$ cat src/rtl/aes_key_sched_pkg.sv
// aes_pkg: shared key-schedule helpers and state type.
// Contents: legal KEY_BITS check, NK/NR/NW derivation, GF(2^8) xtime,
// IDLE/GEN state enum.
package aes_pkg;

  typedef enum logic [0:0] {
    ST_IDLE = 1'b0,
    ST_GEN  = 1'b1
  } state_e;

  function automatic logic key_bits_ok(input int unsigned kb);
    return (kb == 128) || (kb == 192) || (kb == 256);
  endfunction

  function automatic int unsigned calc_nk(input int unsigned kb);
    return kb / 32;
  endfunction

  function automatic int unsigned calc_nr(input int unsigned kb);
    return calc_nk(kb) + 6;
  endfunction

  function automatic int unsigned calc_nw(input int unsigned kb);
    return 4 * (calc_nr(kb) + 1);
  endfunction

  // Multiply by x in GF(2^8) modulo x^8+x^4+x^3+x+1.
  function automatic logic [7:0] xtime(input logic [7:0] b);
    return {b[6:0], 1'b0} ^ (b[7] ? 8'h1b : 8'h00);
  endfunction

endpackage

$ cat src/rtl/aes_key_sched_if.sv
// aes_key_sched_if: key load handshake, status and round-key read port.
// master: key_in/key_valid/rd_round (+rd_rev) out; status and rd_key in.
// slave : mirror of master.
// AES_KEY_SCHED_REV_EN adds rd_rev (reverse round order on reads).
interface aes_key_sched_if #(
  parameter int unsigned KEY_BITS = 128
);
  logic [KEY_BITS-1:0] key_in;
  logic                key_valid;
  logic                key_ready;
  logic                busy;
  logic                done;
  logic                keys_valid;
  logic [3:0]          rd_round;
  logic [127:0]        rd_key;
`ifdef AES_KEY_SCHED_REV_EN
  logic                rd_rev;

  modport master (output key_in, key_valid, rd_round, rd_rev,
                  input  key_ready, busy, done, keys_valid, rd_key);
  modport slave  (input  key_in, key_valid, rd_round, rd_rev,
                  output key_ready, busy, done, keys_valid, rd_key);
`else
  modport master (output key_in, key_valid, rd_round,
                  input  key_ready, busy, done, keys_valid, rd_key);
  modport slave  (input  key_in, key_valid, rd_round,
                  output key_ready, busy, done, keys_valid, rd_key);
`endif
endinterface

$ cat src/rtl/aes_key_sched_sub_word.sv
// aes_sub_word: SubWord, one S-box per byte of a 32-bit schedule word.
// Ports: i_word (word in), o_word (substituted word out).
module aes_sub_word (
  input  logic [31:0] i_word,
  output logic [31:0] o_word
);

  for (genvar b = 0; b < 4; b++) begin : g_sbox
    sbox u_sbox (
      .i_a (i_word[8*b +: 8]),
      .o_s (o_word[8*b +: 8])
    );
  end

endmodule

$ cat src/rtl/sbox.sv
// sbox: AES forward S-box, computed as GF(2^8) inverse plus affine map.
// Ports: i_a (byte in), o_s (substituted byte out). Purely combinational.
module sbox
  import aes_pkg::*;
(
  input  logic [7:0] i_a,
  output logic [7:0] o_s
);

  function automatic logic [7:0] gf_mul(input logic [7:0] a, input logic [7:0] b);
    logic [7:0] p;
    logic [7:0] x;
    p = 8'h00;
    x = a;
    for (int k = 0; k < 8; k++) begin
      if (b[k]) p = p ^ x;
      x = xtime(x);
    end
    return p;
  endfunction

  // a^254 = a^-1 for a != 0, and 0 maps to 0.
  function automatic logic [7:0] gf_inv(input logic [7:0] a);
    logic [7:0] s;
    logic [7:0] r;
    s = a;
    r = 8'h01;
    for (int k = 1; k < 8; k++) begin
      s = gf_mul(s, s);
      r = gf_mul(r, s);
    end
    return r;
  endfunction

  logic [7:0] w_inv;

  assign w_inv = gf_inv(i_a);
  assign o_s   = w_inv ^ {w_inv[6:0], w_inv[7]}   ^ {w_inv[5:0], w_inv[7:6]}
                       ^ {w_inv[4:0], w_inv[7:5]} ^ {w_inv[3:0], w_inv[7:4]} ^ 8'h63;

endmodule

$ cat src/rtl/aes_key_sched.sv
// aes_key_sched: sequential AES-128/192/256 key expansion, one word per cycle,
// with a registered 128-bit round-key read port.
// Ports: clk, rst_n (async, active low), bus (aes_key_sched_if.slave).
// AES_KEY_SCHED_REV_EN: rd_rev selects round NR-rd_round on reads.
module aes_key_sched
  import aes_pkg::*;
#(
  parameter int unsigned KEY_BITS = 128
) (
  input  logic                  clk,
  input  logic                  rst_n,
  aes_key_sched_if.slave        bus
);

  localparam int unsigned NK = calc_nk(KEY_BITS);
  localparam int unsigned NR = calc_nr(KEY_BITS);
  localparam int unsigned NW = calc_nw(KEY_BITS);
  localparam int unsigned IW = 6;

  if (!key_bits_ok(KEY_BITS)) begin : g_bad_key_bits
    $error("aes_key_sched: KEY_BITS must be 128, 192 or 256");
  end

  state_e        r_state;
  state_e        w_state_nxt;
  logic [IW-1:0] r_idx;
  logic [2:0]    r_pos;          // i mod NK
  logic [7:0]    r_rcon;
  logic [31:0]   r_win [NK];     // w[i-NK] .. w[i-1]
  logic [31:0]   r_mem [NW];
  logic          r_done;
  logic          r_keys_valid;
  logic [127:0]  r_rd_key;

  logic          w_accept;
  logic          w_last;
  logic [31:0]   w_sub_in;
  logic [31:0]   w_sub_out;
  logic [31:0]   w_temp;
  logic [31:0]   w_new;
  logic          w_rd_ok;
  logic [3:0]    w_round;
  logic [IW-1:0] w_base;
  logic [127:0]  w_rd_data;

  assign w_accept = bus.key_valid && (r_state == ST_IDLE);
  assign w_last   = (r_idx == IW'(NW - 1));

  // State register.
  always_ff @(posedge clk or negedge rst_n) begin
    if (!rst_n) r_state <= ST_IDLE;
    else        r_state <= w_state_nxt;
  end

  // Next-state logic.
  always_comb begin
    w_state_nxt = r_state;
    case (r_state)
      ST_IDLE: if (w_accept) w_state_nxt = ST_GEN;
      ST_GEN:  if (w_last)   w_state_nxt = ST_IDLE;
      default: w_state_nxt = ST_IDLE;
    endcase
  end

  aes_sub_word u_sub_word (
    .i_word (w_sub_in),
    .o_word (w_sub_out)
  );

  // Next schedule word from the sliding window.
  always_comb begin
    w_sub_in = r_win[NK-1];
    w_temp   = r_win[NK-1];
    if (r_pos == 3'd0) begin
      w_sub_in = {r_win[NK-1][7:0], r_win[NK-1][31:8]};
      w_temp   = w_sub_out ^ {24'd0, r_rcon};
    end else if ((NK == 8) && (r_pos == 3'd4)) begin
      w_temp   = w_sub_out;
    end
    w_new = r_win[0] ^ w_temp;
  end

  // Read address; out-of-range rounds are clamped here and zeroed at the register.
  always_comb begin
    w_rd_ok = (bus.rd_round <= 4'(NR));
`ifdef AES_KEY_SCHED_REV_EN
    w_round = bus.rd_rev ? (4'(NR) - bus.rd_round) : bus.rd_round;
`else
    w_round = bus.rd_round;
`endif
    if (!w_rd_ok) w_round = 4'd0;
    w_base    = {w_round, 2'b00};
    w_rd_data = {r_mem[w_base + IW'(3)], r_mem[w_base + IW'(2)],
                 r_mem[w_base + IW'(1)], r_mem[w_base]};
  end

  // Generation control, window, status and read register.
  always_ff @(posedge clk or negedge rst_n) begin
    if (!rst_n) begin
      r_idx        <= '0;
      r_pos        <= 3'd0;
      r_rcon       <= 8'h01;
      r_done       <= 1'b0;
      r_keys_valid <= 1'b0;
      r_rd_key     <= '0;
      for (int j = 0; j < NK; j++) r_win[j] <= '0;
    end else begin
      r_done <= 1'b0;
      if (w_accept) begin
        for (int j = 0; j < NK; j++) r_win[j] <= bus.key_in[32*j +: 32];
        r_idx        <= IW'(NK);
        r_pos        <= 3'd0;
        r_rcon       <= 8'h01;
        r_keys_valid <= 1'b0;
      end else if (r_state == ST_GEN) begin
        for (int j = 0; j < NK - 1; j++) r_win[j] <= r_win[j+1];
        r_win[NK-1] <= w_new;
        r_idx       <= r_idx + 1'b1;
        r_pos       <= (r_pos == 3'(NK - 1)) ? 3'd0 : r_pos + 3'd1;
        if (r_pos == 3'd0) r_rcon <= xtime(r_rcon);
        if (w_last) begin
          r_done       <= 1'b1;
          r_keys_valid <= 1'b1;
        end
      end
      r_rd_key <= (r_keys_valid && !w_accept && w_rd_ok) ? w_rd_data : '0;
    end
  end

  // Schedule storage; contents are only visible while keys_valid is set.
  always_ff @(posedge clk) begin
    if (w_accept) begin
      for (int j = 0; j < NK; j++) r_mem[j] <= bus.key_in[32*j +: 32];
    end else if (r_state == ST_GEN) begin
      r_mem[r_idx] <= w_new;
    end
  end

  assign bus.key_ready  = (r_state == ST_IDLE);
  assign bus.busy       = (r_state == ST_GEN);
  assign bus.done       = r_done;
  assign bus.keys_valid = r_keys_valid;
  assign bus.rd_key     = r_rd_key;

endmodule

$ cat src/flat_wrapper.sv
// flat-port wrapper written by rule: the top's interface ports become plain ports
module aes_key_sched_flat import aes_pkg::*;
#(
  parameter int unsigned KEY_BITS = 128
)
  (clk, rst_n, bus_key_in, bus_key_valid, bus_rd_round, bus_key_ready, bus_busy, bus_done, bus_keys_valid, bus_rd_key);
  aes_key_sched_if #(.KEY_BITS(KEY_BITS)) bus_i ();
  input  logic clk;
  input  logic rst_n;
  input wire logic [$bits(bus_i.key_in)-1:0] bus_key_in;
  input wire logic [$bits(bus_i.key_valid)-1:0] bus_key_valid;
  input wire logic [$bits(bus_i.rd_round)-1:0] bus_rd_round;
  output wire logic [$bits(bus_i.key_ready)-1:0] bus_key_ready;
  output wire logic [$bits(bus_i.busy)-1:0] bus_busy;
  output wire logic [$bits(bus_i.done)-1:0] bus_done;
  output wire logic [$bits(bus_i.keys_valid)-1:0] bus_keys_valid;
  output wire logic [$bits(bus_i.rd_key)-1:0] bus_rd_key;
  assign bus_i.key_in = bus_key_in;
  assign bus_i.key_valid = bus_key_valid;
  assign bus_i.rd_round = bus_rd_round;
  assign bus_key_ready = bus_i.key_ready;
  assign bus_busy = bus_i.busy;
  assign bus_done = bus_i.done;
  assign bus_keys_valid = bus_i.keys_valid;
  assign bus_rd_key = bus_i.rd_key;
  aes_key_sched #(.KEY_BITS(KEY_BITS)) u_core (.clk(clk), .rst_n(rst_n), .bus(bus_i));
endmodule
$ cat config.mk
export PLATFORM = asap7
export DESIGN_NAME = aes_key_sched_flat
export DESIGN_NICKNAME = d
export VERILOG_FILES = /design/src/rtl/aes_key_sched_pkg.sv /design/src/rtl/aes_key_sched_if.sv /design/src/rtl/aes_key_sched_sub_word.sv /design/src/rtl/sbox.sv /design/src/rtl/aes_key_sched.sv /design/src/flat_wrapper.sv
export SDC_FILE = /design/constraint.sdc
export NUM_CORES = 2
export LEC_CHECK = 0
export ABC_CLOCK_PERIOD_IN_PS = 1313
export BUFFER_PORTS_ARGS = -buffer_cell BUFx2_ASAP7_75t_R
export CAP_MARGIN = 20
export CORE_AREA = 1 1 68.4 68.6
export CORNER = BC
export CTS_CLUSTER_SIZE = 12
export DETAILED_ROUTE_END_ITERATION = 16
export DIE_AREA = 0 0 69.4 69.6
export PLACE_DENSITY = 0.73
export SLEW_MARGIN = 5
export SYNTH_ARGS = -nofsm -noshare
export SYNTH_HDL_FRONTEND = slang
export SYNTH_HIERARCHICAL = 1
export SYNTH_MINIMUM_KEEP_SIZE = 0
export SYNTH_SLANG_ARGS = --single-unit
$ cat constraint.sdc
# times in ps, capacitances in fF
create_clock -name clk -period 1313 [get_ports clk]
set_clock_uncertainty 5 [all_clocks]
set_input_delay 328.25 -clock clk [delete_from_list [all_inputs] [get_ports clk]]
set_output_delay 328.25 -clock clk [all_outputs]
set_load 2 [all_outputs]
$ cat asap7_excerpts/config.mk
# Some lines of asap7/config.mk
# A value set with ?= is a default, which the design's own settings replace.
export DONT_USE_CELLS          = *x1p*_ASAP7* *xp*_ASAP7*
export DONT_USE_CELLS          += SDF* ICG*
export MIN_ROUTING_LAYER       ?= M2
export MIN_CLK_ROUTING_LAYER   ?= M4
export MAX_ROUTING_LAYER       ?= M7
$ cat asap7_excerpts/tech.lef
# Some lines of asap7/lef/asap7_tech_1x_201209.lef
LAYER M1
  TYPE ROUTING ;
  DIRECTION VERTICAL ;
  PITCH 0.036 ;
  WIDTH 0.018 ;
END M1
LAYER M2
  TYPE ROUTING ;
  DIRECTION HORIZONTAL ;
  WIDTH 0.018 ;
  PITCH 0.045 0.036 ;
END M2
LAYER M3
  TYPE ROUTING ;
  DIRECTION VERTICAL ;
  PITCH 0.036 ;
  WIDTH 0.018 ;
END M3
LAYER M4
  TYPE ROUTING ;
  DIRECTION HORIZONTAL ;
  PITCH 0.048 ;
  WIDTH 0.024 ;
END M4
LAYER M5
  TYPE ROUTING ;
  DIRECTION VERTICAL ;
  PITCH 0.048 ;
  WIDTH 0.024 ;
END M5
LAYER M6
  TYPE ROUTING ;
  DIRECTION HORIZONTAL ;
  PITCH 0.064 ;
  WIDTH 0.032 ;
END M6
LAYER M7
  TYPE ROUTING ;
  DIRECTION VERTICAL ;
  PITCH 0.064 ;
  WIDTH 0.032 ;
  TYPE ROUTING ;
  DIRECTION VERTICAL ;
END M7
# Some lines of asap7/lef/asap7sc7p5t_28_R_1x_220121a.lef
SITE asap7sc7p5t
  CLASS CORE ;
  SIZE 0.054 BY 0.270 ;
END asap7sc7p5t
$ cat asap7_excerpts/setRC.tcl
# Some lines of asap7/setRC.tcl
# kohm/um and fF/um, for estimates until the routed wires are extracted.
set_layer_rc -layer M2 -resistance 4.62311E-02 -capacitance 1.84542E-01
set_layer_rc -layer M3 -resistance 3.63251E-02 -capacitance 1.53955E-01
set_layer_rc -layer M4 -resistance 2.03083E-02 -capacitance 1.89434E-01
set_layer_rc -layer M5 -resistance 1.93005E-02 -capacitance 1.71593E-01
set_layer_rc -layer M6 -resistance 1.18619E-02 -capacitance 1.76146E-01
set_layer_rc -layer M7 -resistance 1.25311E-02 -capacitance 1.47030E-01
set_wire_rc -signal -resistance 3.23151E-02 -capacitance 1.73323E-01
set_wire_rc -clock -resistance 5.13971E-02 -capacitance 1.44549E-01
$ cat asap7_excerpts/cells.lib
/* An excerpt, not the whole library; the values are those that the flow read. Cells: for some kinds
   of gate, the type with the most instances after synthesis. Some cells of the worst setup path
   after layout are included. Delay tables are given for some arcs of that path, cut to the rows and
   columns near its slews and loads. Of an arc's conditions, only those that set its delay on the
   path are kept. All files have the units and conditions of the first. Other cells, attributes and
   tables are omitted. */
/* asap7/lib/NLDM/asap7sc7p5t_AO_RVT_FF_nldm_211120.lib.gz */
library (asap7sc7p5t_AO_RVT_FF_nldm_211120) {
  delay_model : table_lookup;
  capacitive_load_unit (1,ff);
  leakage_power_unit : "1pW";
  time_unit : "1ps";
  voltage_unit : "1V";
  nom_temperature : 0;
  nom_voltage : 0.77;
  operating_conditions (PVT_0P77V_0C) {
    process : 1;
    temperature : 0;
    voltage : 0.77;
  }
  lu_table_template (delay_template_7x7_x1) {
    variable_1 : input_net_transition;
    variable_2 : total_output_net_capacitance;
  }
  cell (AOI22x1_ASAP7_75t_R) {
    area : 0.1458;
    pin (Y) {
      direction : output;
      function : "(!A1 * !B1) + (!A1 * !B2) + (!A2 * !B1) + (!A2 * !B2)";
      max_capacitance : 46.08;
      timing () {
        related_pin : "B2";
        timing_sense : negative_unate;
        timing_type : combinational;
        when : "(!A1 * A2 * B1)";
        cell_rise (delay_template_7x7_x1) {
          index_1 ("5, 10, 20, 40");
          index_2 ("0.72, 1.44, 2.88");
          values ( \
            "8.82353, 10.7459, 14.4873", \
            "9.95373, 11.8858, 15.6784", \
            "11.7373, 13.9748, 17.9978", \
            "14.4837, 17.0654, 21.7489" \
          );
        }
      }
    }
    pin (A1) {
      direction : input;
      capacitance : 1.19891;
    }
    pin (A2) {
      direction : input;
      capacitance : 1.33496;
    }
    pin (B1) {
      direction : input;
      capacitance : 1.10319;
    }
    pin (B2) {
      direction : input;
      capacitance : 1.24856;
    }
  }
}
/* asap7/lib/NLDM/asap7sc7p5t_INVBUF_RVT_FF_nldm_220122.lib.gz */
library (asap7sc7p5t_INVBUF_RVT_FF_nldm_211120) {
  lu_table_template (delay_template_7x7_x1) {
    variable_1 : input_net_transition;
    variable_2 : total_output_net_capacitance;
  }
  cell (INVx4_ASAP7_75t_R) {
    area : 0.08748;
    pin (Y) {
      direction : output;
      function : "!A";
      max_capacitance : 184.32;
      timing () {
        related_pin : "A";
        timing_sense : negative_unate;
        timing_type : combinational;
        cell_fall (delay_template_7x7_x1) {
          index_1 ("10, 20");
          index_2 ("2.88, 5.76");
          values ( \
            "5.67323, 7.83062", \
            "7.1301, 9.94438" \
          );
        }
      }
    }
    pin (A) {
      direction : input;
      capacitance : 2.5933;
    }
  }
}
/* asap7/lib/NLDM/asap7sc7p5t_OA_RVT_FF_nldm_211120.lib.gz */
library (asap7sc7p5t_OA_RVT_FF_nldm_211120) {
  lu_table_template (delay_template_7x7_x1) {
    variable_1 : input_net_transition;
    variable_2 : total_output_net_capacitance;
  }
  cell (OA21x2_ASAP7_75t_R) {
    area : 0.10206;
    leakage_power () {
      value : 118.393;
    }
    pin (Y) {
      direction : output;
      function : "(A1 * B) + (A2 * B)";
      max_capacitance : 92.16;
      timing () {
        related_pin : "A1";
        timing_sense : positive_unate;
        timing_type : combinational;
        cell_rise (delay_template_7x7_x1) {
          index_1 ("20, 40");
          index_2 ("1.44, 2.88");
          values ( \
            "20.0816, 22.6091", \
            "24.225, 26.8158" \
          );
        }
      }
    }
    pin (A1) {
      direction : input;
      capacitance : 0.618357;
    }
    pin (A2) {
      direction : input;
      capacitance : 0.64849;
    }
    pin (B) {
      direction : input;
      capacitance : 0.636321;
    }
  }
}
/* asap7/lib/NLDM/asap7sc7p5t_SIMPLE_RVT_FF_nldm_211120.lib.gz */
library (asap7sc7p5t_SIMPLE_RVT_FF_nldm_250407) {
  lu_table_template (delay_template_7x7) {
    variable_1 : input_net_transition;
    variable_2 : total_output_net_capacitance;
  }
  cell (AND2x2_ASAP7_75t_R) {
    area : 0.08748;
    pin (Y) {
      direction : output;
      function : "(A * B)";
      max_capacitance : 92.16;
      timing () {
        related_pin : "B";
        timing_sense : positive_unate;
        timing_type : combinational;
        cell_rise (delay_template_7x7) {
          index_1 ("5, 10, 20");
          index_2 ("1.44, 2.88");
          values ( \
            "14.5526, 17.064", \
            "16.0074, 18.5079", \
            "18.674, 21.1732" \
          );
        }
      }
    }
    pin (A) {
      direction : input;
      capacitance : 0.565527;
    }
    pin (B) {
      direction : input;
      capacitance : 0.577011;
    }
  }
  cell (NAND2x1_ASAP7_75t_R) {
    area : 0.08748;
    cell_leakage_power : 73.0228;
    leakage_power () {
      value : 73.0228;
    }
    pin (Y) {
      direction : output;
      function : "(!A) + (!B)";
      max_capacitance : 46.08;
    }
    pin (A) {
      direction : input;
      capacitance : 1.07898;
    }
    pin (B) {
      direction : input;
      capacitance : 1.08055;
    }
  }
  cell (OR3x1_ASAP7_75t_R) {
    area : 0.08748;
    pin (Y) {
      direction : output;
      function : "(A) + (B) + (C)";
      max_capacitance : 46.08;
      timing () {
        related_pin : "A";
        timing_sense : positive_unate;
        timing_type : combinational;
        cell_fall (delay_template_7x7) {
          index_1 ("5, 10, 20");
          index_2 ("1.44, 2.88");
          values ( \
            "20.5635, 24.8166", \
            "21.7854, 26.045", \
            "24.6317, 28.8915" \
          );
        }
      }
    }
    pin (A) {
      direction : input;
      capacitance : 0.653695;
    }
    pin (B) {
      direction : input;
      capacitance : 0.613187;
    }
    pin (C) {
      direction : input;
      capacitance : 0.646268;
    }
  }
  cell (XNOR2x1_ASAP7_75t_R) {
    area : 0.17496;
    pin (Y) {
      direction : output;
      function : "(A * B) + (!A * !B)";
      max_capacitance : 46.08;
      timing () {
        related_pin : "B";
        timing_sense : positive_unate;
        timing_type : combinational;
        when : "A";
        cell_rise (delay_template_7x7) {
          index_1 ("5, 10, 20, 40, 80");
          index_2 ("0.72, 1.44, 2.88, 5.76");
          values ( \
            "14.3222, 15.7682, 18.2231, 22.494", \
            "15.2475, 16.6891, 19.1478, 23.4367", \
            "16.9695, 18.4264, 20.9045, 25.2026", \
            "19.5197, 21.0044, 23.5344, 27.9265", \
            "23.2016, 24.7284, 27.3424, 31.7906" \
          );
        }
      }
    }
    pin (A) {
      direction : input;
      capacitance : 1.68122;
    }
    pin (B) {
      direction : input;
      capacitance : 1.69924;
    }
  }
  cell (XNOR2x2_ASAP7_75t_R) {
    area : 0.16038;
    cell_leakage_power : 154.365;
    leakage_power () {
      value : 154.365;
    }
    pin (Y) {
      direction : output;
      function : "(A * B) + (!A * !B)";
      max_capacitance : 92.16;
    }
    pin (A) {
      direction : input;
      capacitance : 1.08224;
    }
    pin (B) {
      direction : input;
      capacitance : 1.01434;
    }
  }
}
/* asap7/lib/NLDM/asap7sc7p5t_SEQ_RVT_FF_nldm_220123.lib */
library (asap7sc7p5t_SEQ_RVT_FF_nldm_220123) {
  lu_table_template (delay_template_7x7) {
    variable_1 : input_net_transition;
    variable_2 : total_output_net_capacitance;
  }
  cell (DFFASRHQNx1_ASAP7_75t_R) {
    area : 0.37908;
    pin (QN) {
      direction : output;
      function : "IQN";
      max_capacitance : 46.08;
      timing () {
        related_pin : "CLK";
        timing_sense : non_unate;
        timing_type : rising_edge;
        cell_fall (delay_template_7x7) {
          index_1 ("10, 20");
          index_2 ("0.72, 1.44, 2.88");
          values ( \
            "38.0546, 41.9779, 48.2945", \
            "40.8568, 44.7739, 51.0991" \
          );
        }
      }
    }
    pin (CLK) {
      direction : input;
      capacitance : 0.503152;
    }
    pin (D) {
      direction : input;
      capacitance : 0.623429;
    }
    pin (RESETN) {
      direction : input;
      capacitance : 0.802909;
    }
    pin (SETN) {
      direction : input;
      capacitance : 1.16446;
    }
    ff (IQN,IQNN) {
      clear : "!SETN";
      clocked_on : "CLK";
      next_state : "!D";
      preset : "!RESETN";
    }
  }
}
Yosys cells after proc, flatten, opt, wreduce, memory -nomap -nowiden
Memory sizes are Yosys's and may differ from the RTL's.
Index checks and enable logic that the tools add are counted.
{"block": "word_totals", "inputBits": 135, "ram_bits": 1408, "n_memories": 1, "wordCells": 1654, "reg_bits": 276, "output_inout_bits": 132}
{"name": "u_core.r_mem", "words": 44, "word_bits": 32, "read_ports": 4, "rd_clocked_by_memory_dff": 0, "write_ports": 4, "line_no": "aes_key_sched.sv:30", "rtl": "logic [31:0] r_mem [NW];"}
{"block": "classes", "reduce_logical": 11, "n_eq_ne": 2, "n_lt_le_gt_ge": 1, "bitwise_logic": 780, "addsub": 5, "n_mux": 843}
{"operator": "8-bit XOR", "n": 745}
{"operator": "8-bit two-way mux", "n": 423}
{"operator": "5-bit two-way mux", "n": 369}
{"operator": "128-bit two-way mux", "n": 3}
{"operator": "32-bit two-way mux", "n": 3}
{"operator": "6-bit two-way mux", "n": 7}
{"operator": "32-bit OR reduction", "n": 1}
{"operator": "32-bit XOR", "n": 1}
{"operator": "32-bit by 8-bit XOR with 32-bit output", "n": 1}
{"operator": "7-bit two-way mux", "n": 4}
{"operator": "1-bit inverter, first input constant", "n": 28}
{"operator": "3-bit two-way mux", "n": 7}
{"operator": "4-bit two-way mux", "n": 5}
{"operator": "1-bit two-way mux", "n": 17}
{"operator": "4-bit inverter", "n": 4}
{"operator": "6-bit by 1-bit adder with 6-bit output, second input constant", "n": 2}
{"operator": "6-bit by 2-bit adder with 6-bit output, second input constant", "n": 2}
{"operator": "2-bit two-way mux", "n": 4}
{"operator": "6-bit equality test, second input constant", "n": 1}
{"operator": "2-bit nonzero test", "n": 3}
{"operator": "4-bit less-or-equal comparator, second input constant", "n": 1}
{"operator": "2-bit AND reduction", "n": 2}
{"operator": "3-bit by 1-bit adder with 3-bit output, second input constant", "n": 1}
{"operator": "3-bit by 2-bit equality test with 1-bit output, second input constant", "n": 1}
{"operator": "5 further kinds", "n": 7}

Logic depth before layout (Yosys ltp)
{"block": "depth", "ltp_word": 139, "ltp_mapped": 62, "depth_no_buf": 52}

Modules after synthesis
Netlist, hierarchy kept.
{"module": "aes_key_sched", "cells_each": 8593, "seq_area_each_um2": 515.199, "n_inst": 1, "area_each_um2": 1170.599}
{"module": "sbox", "cells_each": 1747, "seq_area_each_um2": 0.000, "n_inst": 4, "area_each_um2": 216.309}

Worst setup path after synthesis
Ideal clock, no wire load.
{"block": "synth_path", "kind": "register to register", "startpoint": "reg u_core.r_pos[0]", "endpoint": "mem u_core.r_mem[0][2]", "path_stages_with_launch": 59, "setup_slack_ps": -164.2, "path_buffers": 7, "t_arrival_ps": 1457.2, "period_less_slack_ps": 1477.2, "setup_time_ps": 15.1, "required_time_ps": 1292.9, "cell_sequence": "DFFASRHQNx1 -> AND3x1 -> BUFx2 -> BUFx2 -> AOI21x1 -> BUFx6f -> AND2x2 -> OR3x1 -> AO32x1 -> XNOR2x1 -> AND4x1 -> OR3x1 -> AND2x4 -> XNOR2x1 -> XNOR2x2 -> XNOR2x2 -> BUFx6f -> AO21x1 -> [23 not listed] -> AND4x1 -> AOI211x1 -> OR3x1 -> BUFx4f -> AND3x2 -> OR3x2 -> AND2x2 -> NAND2x1 -> XNOR2x2 -> XNOR2x1 -> XNOR2x2 -> XOR2x2 -> XNOR2x2 -> XOR2x2 -> AO21x1 -> XOR2x2 -> BUFx2 -> OA21x2"}
{"item": "start: declaration", "line_no": "aes_key_sched.sv:27", "rtl": "logic [2:0] r_pos;"}
{"item": "start signal: assignment", "line_no": "aes_key_sched.sv:119", "rtl": "r_pos <= (r_pos == 3'(NK - 1)) ? 3'd0 : r_pos + 3'd1;"}
{"item": "end: declaration", "line_no": "aes_key_sched.sv:30"}

Use of the excerpt's cells after synthesis
{"lib_cell": "OA21x2", "n": 1861, "total_area_um2": 189.934}
{"lib_cell": "XNOR2x2", "n": 1789, "total_area_um2": 286.920}
{"lib_cell": "NAND2x1", "n": 1571, "total_area_um2": 137.431}
{"lib_cell": "AND2x2", "n": 736, "total_area_um2": 64.385}
{"lib_cell": "OR3x1", "n": 283, "total_area_um2": 24.757}
{"lib_cell": "DFFASRHQNx1", "n": 276, "total_area_um2": 104.626}
{"lib_cell": "XNOR2x1", "n": 192, "total_area_um2": 33.592}
{"lib_cell": "AOI22x1", "n": 96, "total_area_um2": 13.997}
{"lib_cell": "types not in the excerpt (47)", "n": 8777, "total_area_um2": 1180.193}
{"lib_cell": "total", "n": 15581, "total_area_um2": 2035.835}

Cell delays on the worst setup path of the routed design
Loads are pin plus wire capacitance. Wire resistance can move a delay away from a plain table lookup.
{"block": "layout_launch", "kind": "register to register", "launch_clk_at_ps": 93.3}
{"lib_cell": "DFFASRHQNx1", "arc": "CLK->QN", "edge_in_out": "rise->fall", "input_wire_delay_ps": 0.0, "in_slew_ps": 10.5, "fanout": 2, "load_cap_fF": 2.38, "arc_delay_ps": 46.2}
{"lib_cell": "BUFx3", "arc": "A->Y", "edge_in_out": "fall->fall", "input_wire_delay_ps": 0.1, "in_slew_ps": 24.6, "fanout": 2, "load_cap_fF": 2.51, "arc_delay_ps": 19.1}
{"lib_cell": "AND3x4", "arc": "C->Y", "edge_in_out": "fall->fall", "input_wire_delay_ps": 0.3, "in_slew_ps": 8.2, "fanout": 5, "load_cap_fF": 8.95, "arc_delay_ps": 25.3}
{"lib_cell": "BUFx12f", "arc": "A->Y", "edge_in_out": "fall->fall", "input_wire_delay_ps": 1.7, "in_slew_ps": 18.4, "fanout": 5, "load_cap_fF": 7.88, "arc_delay_ps": 16.0}
{"lib_cell": "AOI21x1", "arc": "A1->Y", "edge_in_out": "fall->rise", "input_wire_delay_ps": 3.2, "in_slew_ps": 13.2, "fanout": 5, "load_cap_fF": 7.43, "arc_delay_ps": 25.1}
{"lib_cell": "BUFx6f", "arc": "A->Y", "edge_in_out": "rise->rise", "input_wire_delay_ps": 2.7, "in_slew_ps": 50.7, "fanout": 7, "load_cap_fF": 9.08, "arc_delay_ps": 23.2}
{"lib_cell": "INVx4", "arc": "A->Y", "edge_in_out": "rise->fall", "input_wire_delay_ps": 0.6, "in_slew_ps": 14.3, "fanout": 4, "load_cap_fF": 2.86, "arc_delay_ps": 6.2}
{"lib_cell": "OA211x2", "arc": "A2->Y", "edge_in_out": "fall->fall", "input_wire_delay_ps": 0.2, "in_slew_ps": 7.3, "fanout": 1, "load_cap_fF": 0.79, "arc_delay_ps": 21.6}
{"lib_cell": "OR3x1", "arc": "A->Y", "edge_in_out": "fall->fall", "input_wire_delay_ps": 0.1, "in_slew_ps": 9.5, "fanout": 1, "load_cap_fF": 1.45, "arc_delay_ps": 21.6}
{"lib_cell": "AOI22x1", "arc": "B2->Y", "edge_in_out": "fall->rise", "input_wire_delay_ps": 0.1, "in_slew_ps": 12.3, "fanout": 2, "load_cap_fF": 1.99, "arc_delay_ps": 13.8}
{"lib_cell": "AND2x2", "arc": "B->Y", "edge_in_out": "rise->rise", "input_wire_delay_ps": 0.3, "in_slew_ps": 19.6, "fanout": 2, "load_cap_fF": 1.90, "arc_delay_ps": 19.3}
{"lib_cell": "XNOR2x2", "arc": "B->Y", "edge_in_out": "rise->fall", "input_wire_delay_ps": 0.1, "in_slew_ps": 10.0, "fanout": 4, "load_cap_fF": 3.44, "arc_delay_ps": 29.0}
{"lib_cell": "[38 not listed]"}
{"lib_cell": "AOI22x1", "arc": "B2->Y", "edge_in_out": "fall->rise", "input_wire_delay_ps": 0.2, "in_slew_ps": 6.3, "fanout": 1, "load_cap_fF": 0.94, "arc_delay_ps": 9.7}
{"lib_cell": "OA21x2", "arc": "A2->Y", "edge_in_out": "rise->rise", "input_wire_delay_ps": 0.1, "in_slew_ps": 13.5, "fanout": 1, "load_cap_fF": 1.76, "arc_delay_ps": 18.1}
{"lib_cell": "XNOR2x1", "arc": "B->Y", "edge_in_out": "rise->rise", "input_wire_delay_ps": 0.1, "in_slew_ps": 10.4, "fanout": 1, "load_cap_fF": 1.73, "arc_delay_ps": 17.2}
{"lib_cell": "XNOR2x1", "arc": "A->Y", "edge_in_out": "rise->rise", "input_wire_delay_ps": 0.1, "in_slew_ps": 17.3, "fanout": 2, "load_cap_fF": 3.25, "arc_delay_ps": 21.8}
{"lib_cell": "XNOR2x1", "arc": "B->Y", "edge_in_out": "rise->rise", "input_wire_delay_ps": 0.7, "in_slew_ps": 26.0, "fanout": 2, "load_cap_fF": 2.87, "arc_delay_ps": 21.5}
{"lib_cell": "XNOR2x1", "arc": "B->Y", "edge_in_out": "rise->rise", "input_wire_delay_ps": 0.3, "in_slew_ps": 25.1, "fanout": 3, "load_cap_fF": 5.43, "arc_delay_ps": 25.1}
{"lib_cell": "XNOR2x1", "arc": "A->Y", "edge_in_out": "rise->rise", "input_wire_delay_ps": 0.8, "in_slew_ps": 38.8, "fanout": 1, "load_cap_fF": 1.79, "arc_delay_ps": 23.8}
{"lib_cell": "XOR2x2", "arc": "A->Y", "edge_in_out": "rise->rise", "input_wire_delay_ps": 0.3, "in_slew_ps": 23.1, "fanout": 1, "load_cap_fF": 0.84, "arc_delay_ps": 27.0}
{"lib_cell": "AO21x1", "arc": "A1->Y", "edge_in_out": "rise->rise", "input_wire_delay_ps": 0.1, "in_slew_ps": 7.4, "fanout": 1, "load_cap_fF": 1.26, "arc_delay_ps": 14.4}
{"lib_cell": "XOR2x2", "arc": "A->Y", "edge_in_out": "rise->rise", "input_wire_delay_ps": 0.2, "in_slew_ps": 10.9, "fanout": 4, "load_cap_fF": 8.81, "arc_delay_ps": 35.0}
{"lib_cell": "BUFx6f", "arc": "A->Y", "edge_in_out": "rise->rise", "input_wire_delay_ps": 3.9, "in_slew_ps": 34.7, "fanout": 24, "load_cap_fF": 20.04, "arc_delay_ps": 22.0}
{"lib_cell": "OA21x2", "arc": "A1->Y", "edge_in_out": "rise->rise", "input_wire_delay_ps": 9.7, "in_slew_ps": 39.7, "fanout": 1, "load_cap_fF": 0.72, "arc_delay_ps": 22.8}
{"block": "layout_path_end", "t_arrival_ps": 1553.8, "required_time_ps": 1385.1, "setup_slack_ps": -168.8}

==> metrics.cfg <==
[sta]
hold_ws_ps = 23.8
finalMaxSlewViolations = 312
fin_crit_sh_pct = 113
timing.final.ws_setup_ps = -169
fmax_ghz = 0.675
setup_viol = 1440
relSlewSlack_pct = -72.0
min_period_ps = 1482
fin_setup_tns_ps = -214401
tightest_slew_ps = 550
rsz0062_at_grt = true
hold_violations = 0

[worst_hold_path]
hp-start = u_core/r_win[77]
hold_path_class = reg -> reg
hold_path_end = u_core/r_win[109]
hold-path-cell-count = 1

[yosys]
ys_warn_count = 38
yosys-top-cells-count = OA21x2 (1861), XNOR2x2 (1789), NAND2x1 (1571)
yosysTopAreaCell = DFFHQNx1
async_flop_share_pct = 16.4
yosysTopAreaCellShare_pct = 20.2
synth_flop_cell = DFFHQNx1
synth_area_leaders = DFFHQNx1 (20%), XNOR2x2 (14%), OA21x2 (9.3%), NAND2x1 (6.8%), DFFASRHQNx1 (5.1%)
synth.cell_area_sq_mm = 0.00204
ys_seq_area_share_pct = 25.3
synth_most_common_cell = OA21x2
synth_cell_types = 55
syn_area_per_cell_sq_um = 0.131
synth-seq-cells = 1684
synthesis.instances = 15600

[drt]
drt-total-wl_um = 60800
wl_m2_um = 19800
routed-wl-m4_um = 9680
viasPerCell = 8.81
wl_m3_um = 29100
wl_per_cell_um = 3.32
ant_nets = 0
drc = 0
vias = 161000
first_pass_iters = 8
drt_iter0_markers = 4035

[setup_path]
required_ps = 1385
critPathSlowestCell = DFFASRHQNx1
r2r-start = u_core/r_pos[0]
cp_max_fo = 24
start_kind = flop
endpoint_kind = flop
r2r_cells = 61
reg2reg_setup_slack_ps = -169
cp.arrival_ps = 1554
worstSetupPathType = reg -> reg
worst_r2r_endpoint = u_core/r_mem[22][4]
cpMostUsedCell = XNOR2x2
slowest_delay_ps = 46

[placed_design]
gp_congestion = 0.639
post-dp-hpwl_um = 42800
post-place-ws_ps = -155
port_buffers = 266

[final_layout]
fillers = 21800
area_delta_synth_final_pct = 13.5
seqCellArea_sq_um = 515
fin_util_pct = 50.8
drive_gt1_share_pct = 49.8
fin_nets = 17600
multi_input_area_sq_mm = 0.00140
insertedDiodeCount = 0

[floorplan]
io_pins = 267
num_rows = 250
dieArea_sq_mm = 0.00483
die_h_um = 69.6
core_sq_mm = 0.00455
fp.dieW_um = 69.4
start_util_pct = 44.8

[clock_tree]
clock_sinks = 1684
clkLatencyLatePin_ps = 99
cts_inserted_buffers = 158
cts_tree = done
clk_pin_slew_worst_paths_ps = 10
cts_buffer_depth = 3
htreeDepth = 4
cts-root-buf = BUFx16f

[global_route]
grt_overflow = 0
grt_first_pass_wirelength_um = 85900
grt_pass1_vias = 138000
grt_max_degree = 174
track_usage_pct = 14.3

[run]
cap_violations = 0

[run_status]
status = finished, violations left
violations = max-slew violations, negative setup slack

==> stage by stage <==
step           area [sq um]  std cells
2_1_floorplan          2050      15900
3_3_place_gp           2200      17800
3_5_place_dp           2200      17800
4_1_cts                2290      18100
5_1_grt                2310      18300
6_report               2310      18300
==> area by class of cell <==
type / count / area share [%]
clock buffer: 202 / 3.12
clock inverter: 16 / 0.326
inverter: 731 / 1.40
multi-input combinational: 11900 / 60.4
sequential: 1684 / 22.3
tap: 752 / 0.949
tie: 276 / 0.522
timing repair buffer: 2688 / 11.0
==> layer usage <==
layer,GRT usage [%],part of all wire [%]
M6,0.106,0.11
M7,0.0509,0.056
M4,5.83,16
M5,3.16,3.5
M2,31.8,33
M3,29.0,48
==> worst max-delay path: cells and delay by family (launching register included) <==
family | cells | cell delay [ps]
xor+xnor | 24 | 622
simple gates | 12 | 278
compound gates | 14 | 283
buf+inv | 11 | 191
flops | 1 | 46
==> flip-flops by register name (all words and copies together) (netlist names) <==
name and count:
u_core/r_rcon 8, u_core/bus.done 1, u_core/r_idx 6, u_core/r_mem 1408
u_core/bus.keys_valid 1, u_core/r_pos 3, u_core/bus.busy 1, u_core/r_win 128
u_core/bus.rd_key 128
==> worst max-delay path by stage <==
stage               startpoint              endpoint  slack, ps  cells past startpoint
2_1_floorplan  u_core/r_pos[0]   u_core/r_mem[17][2]       -130                     58
3_3_place_gp   u_core/r_pos[1]  u_core/r_mem[33][11]       -151                     59
3_5_place_dp   u_core/r_pos[1]  u_core/r_mem[37][11]       -155                     58
4_1_cts        u_core/r_pos[1]   u_core/r_mem[22][2]       -145                     59
5_1_grt        u_core/r_pos[0]   u_core/r_mem[39][3]       -185                     61
6_report       u_core/r_pos[0]   u_core/r_mem[22][4]       -169                     61
==> kinds of logic after synthesis <==
| family | share of synthesized area, % |
|---|---|
| buffers and inverters | 6.50 |
| AOI/OAI and AO/OA | 31.5 |
| DFF | 25.3 |
| and+or+nand+nor | 19.0 |
| other | 0.00215 |
| adders and majority gates | 0.103 |
| xor gates and xnor gates | 17.6 |
==> timing repair <==
action,in CTS,in global routing
endpoints found under the hold margin,0,0
hold buffers,0,0
cloned,12,30
pin swaps,84,329
resized for setup,108,195
setup buffers,56,130
endpoints found under the setup margin,1440,1440
==> cell usage in the layout, fill, tap and decap left out, types with 281 or more instances in the layout <==
master and instances:
AND2x2 712, AND3x1 705, AO21x1 1032, AOI21x1 511, BUFx2 314, BUFx3 2057, BUFx6f 322, DFFHQNx1 1408
INVx1 710, NAND2x1 1550, NOR2x1 281, OA211x2 581, OA21x2 1861, XNOR2x2 1789
Power is not shown: default switching activity piles up to over one toggle a cycle in this logic, so the estimate is an artifact.
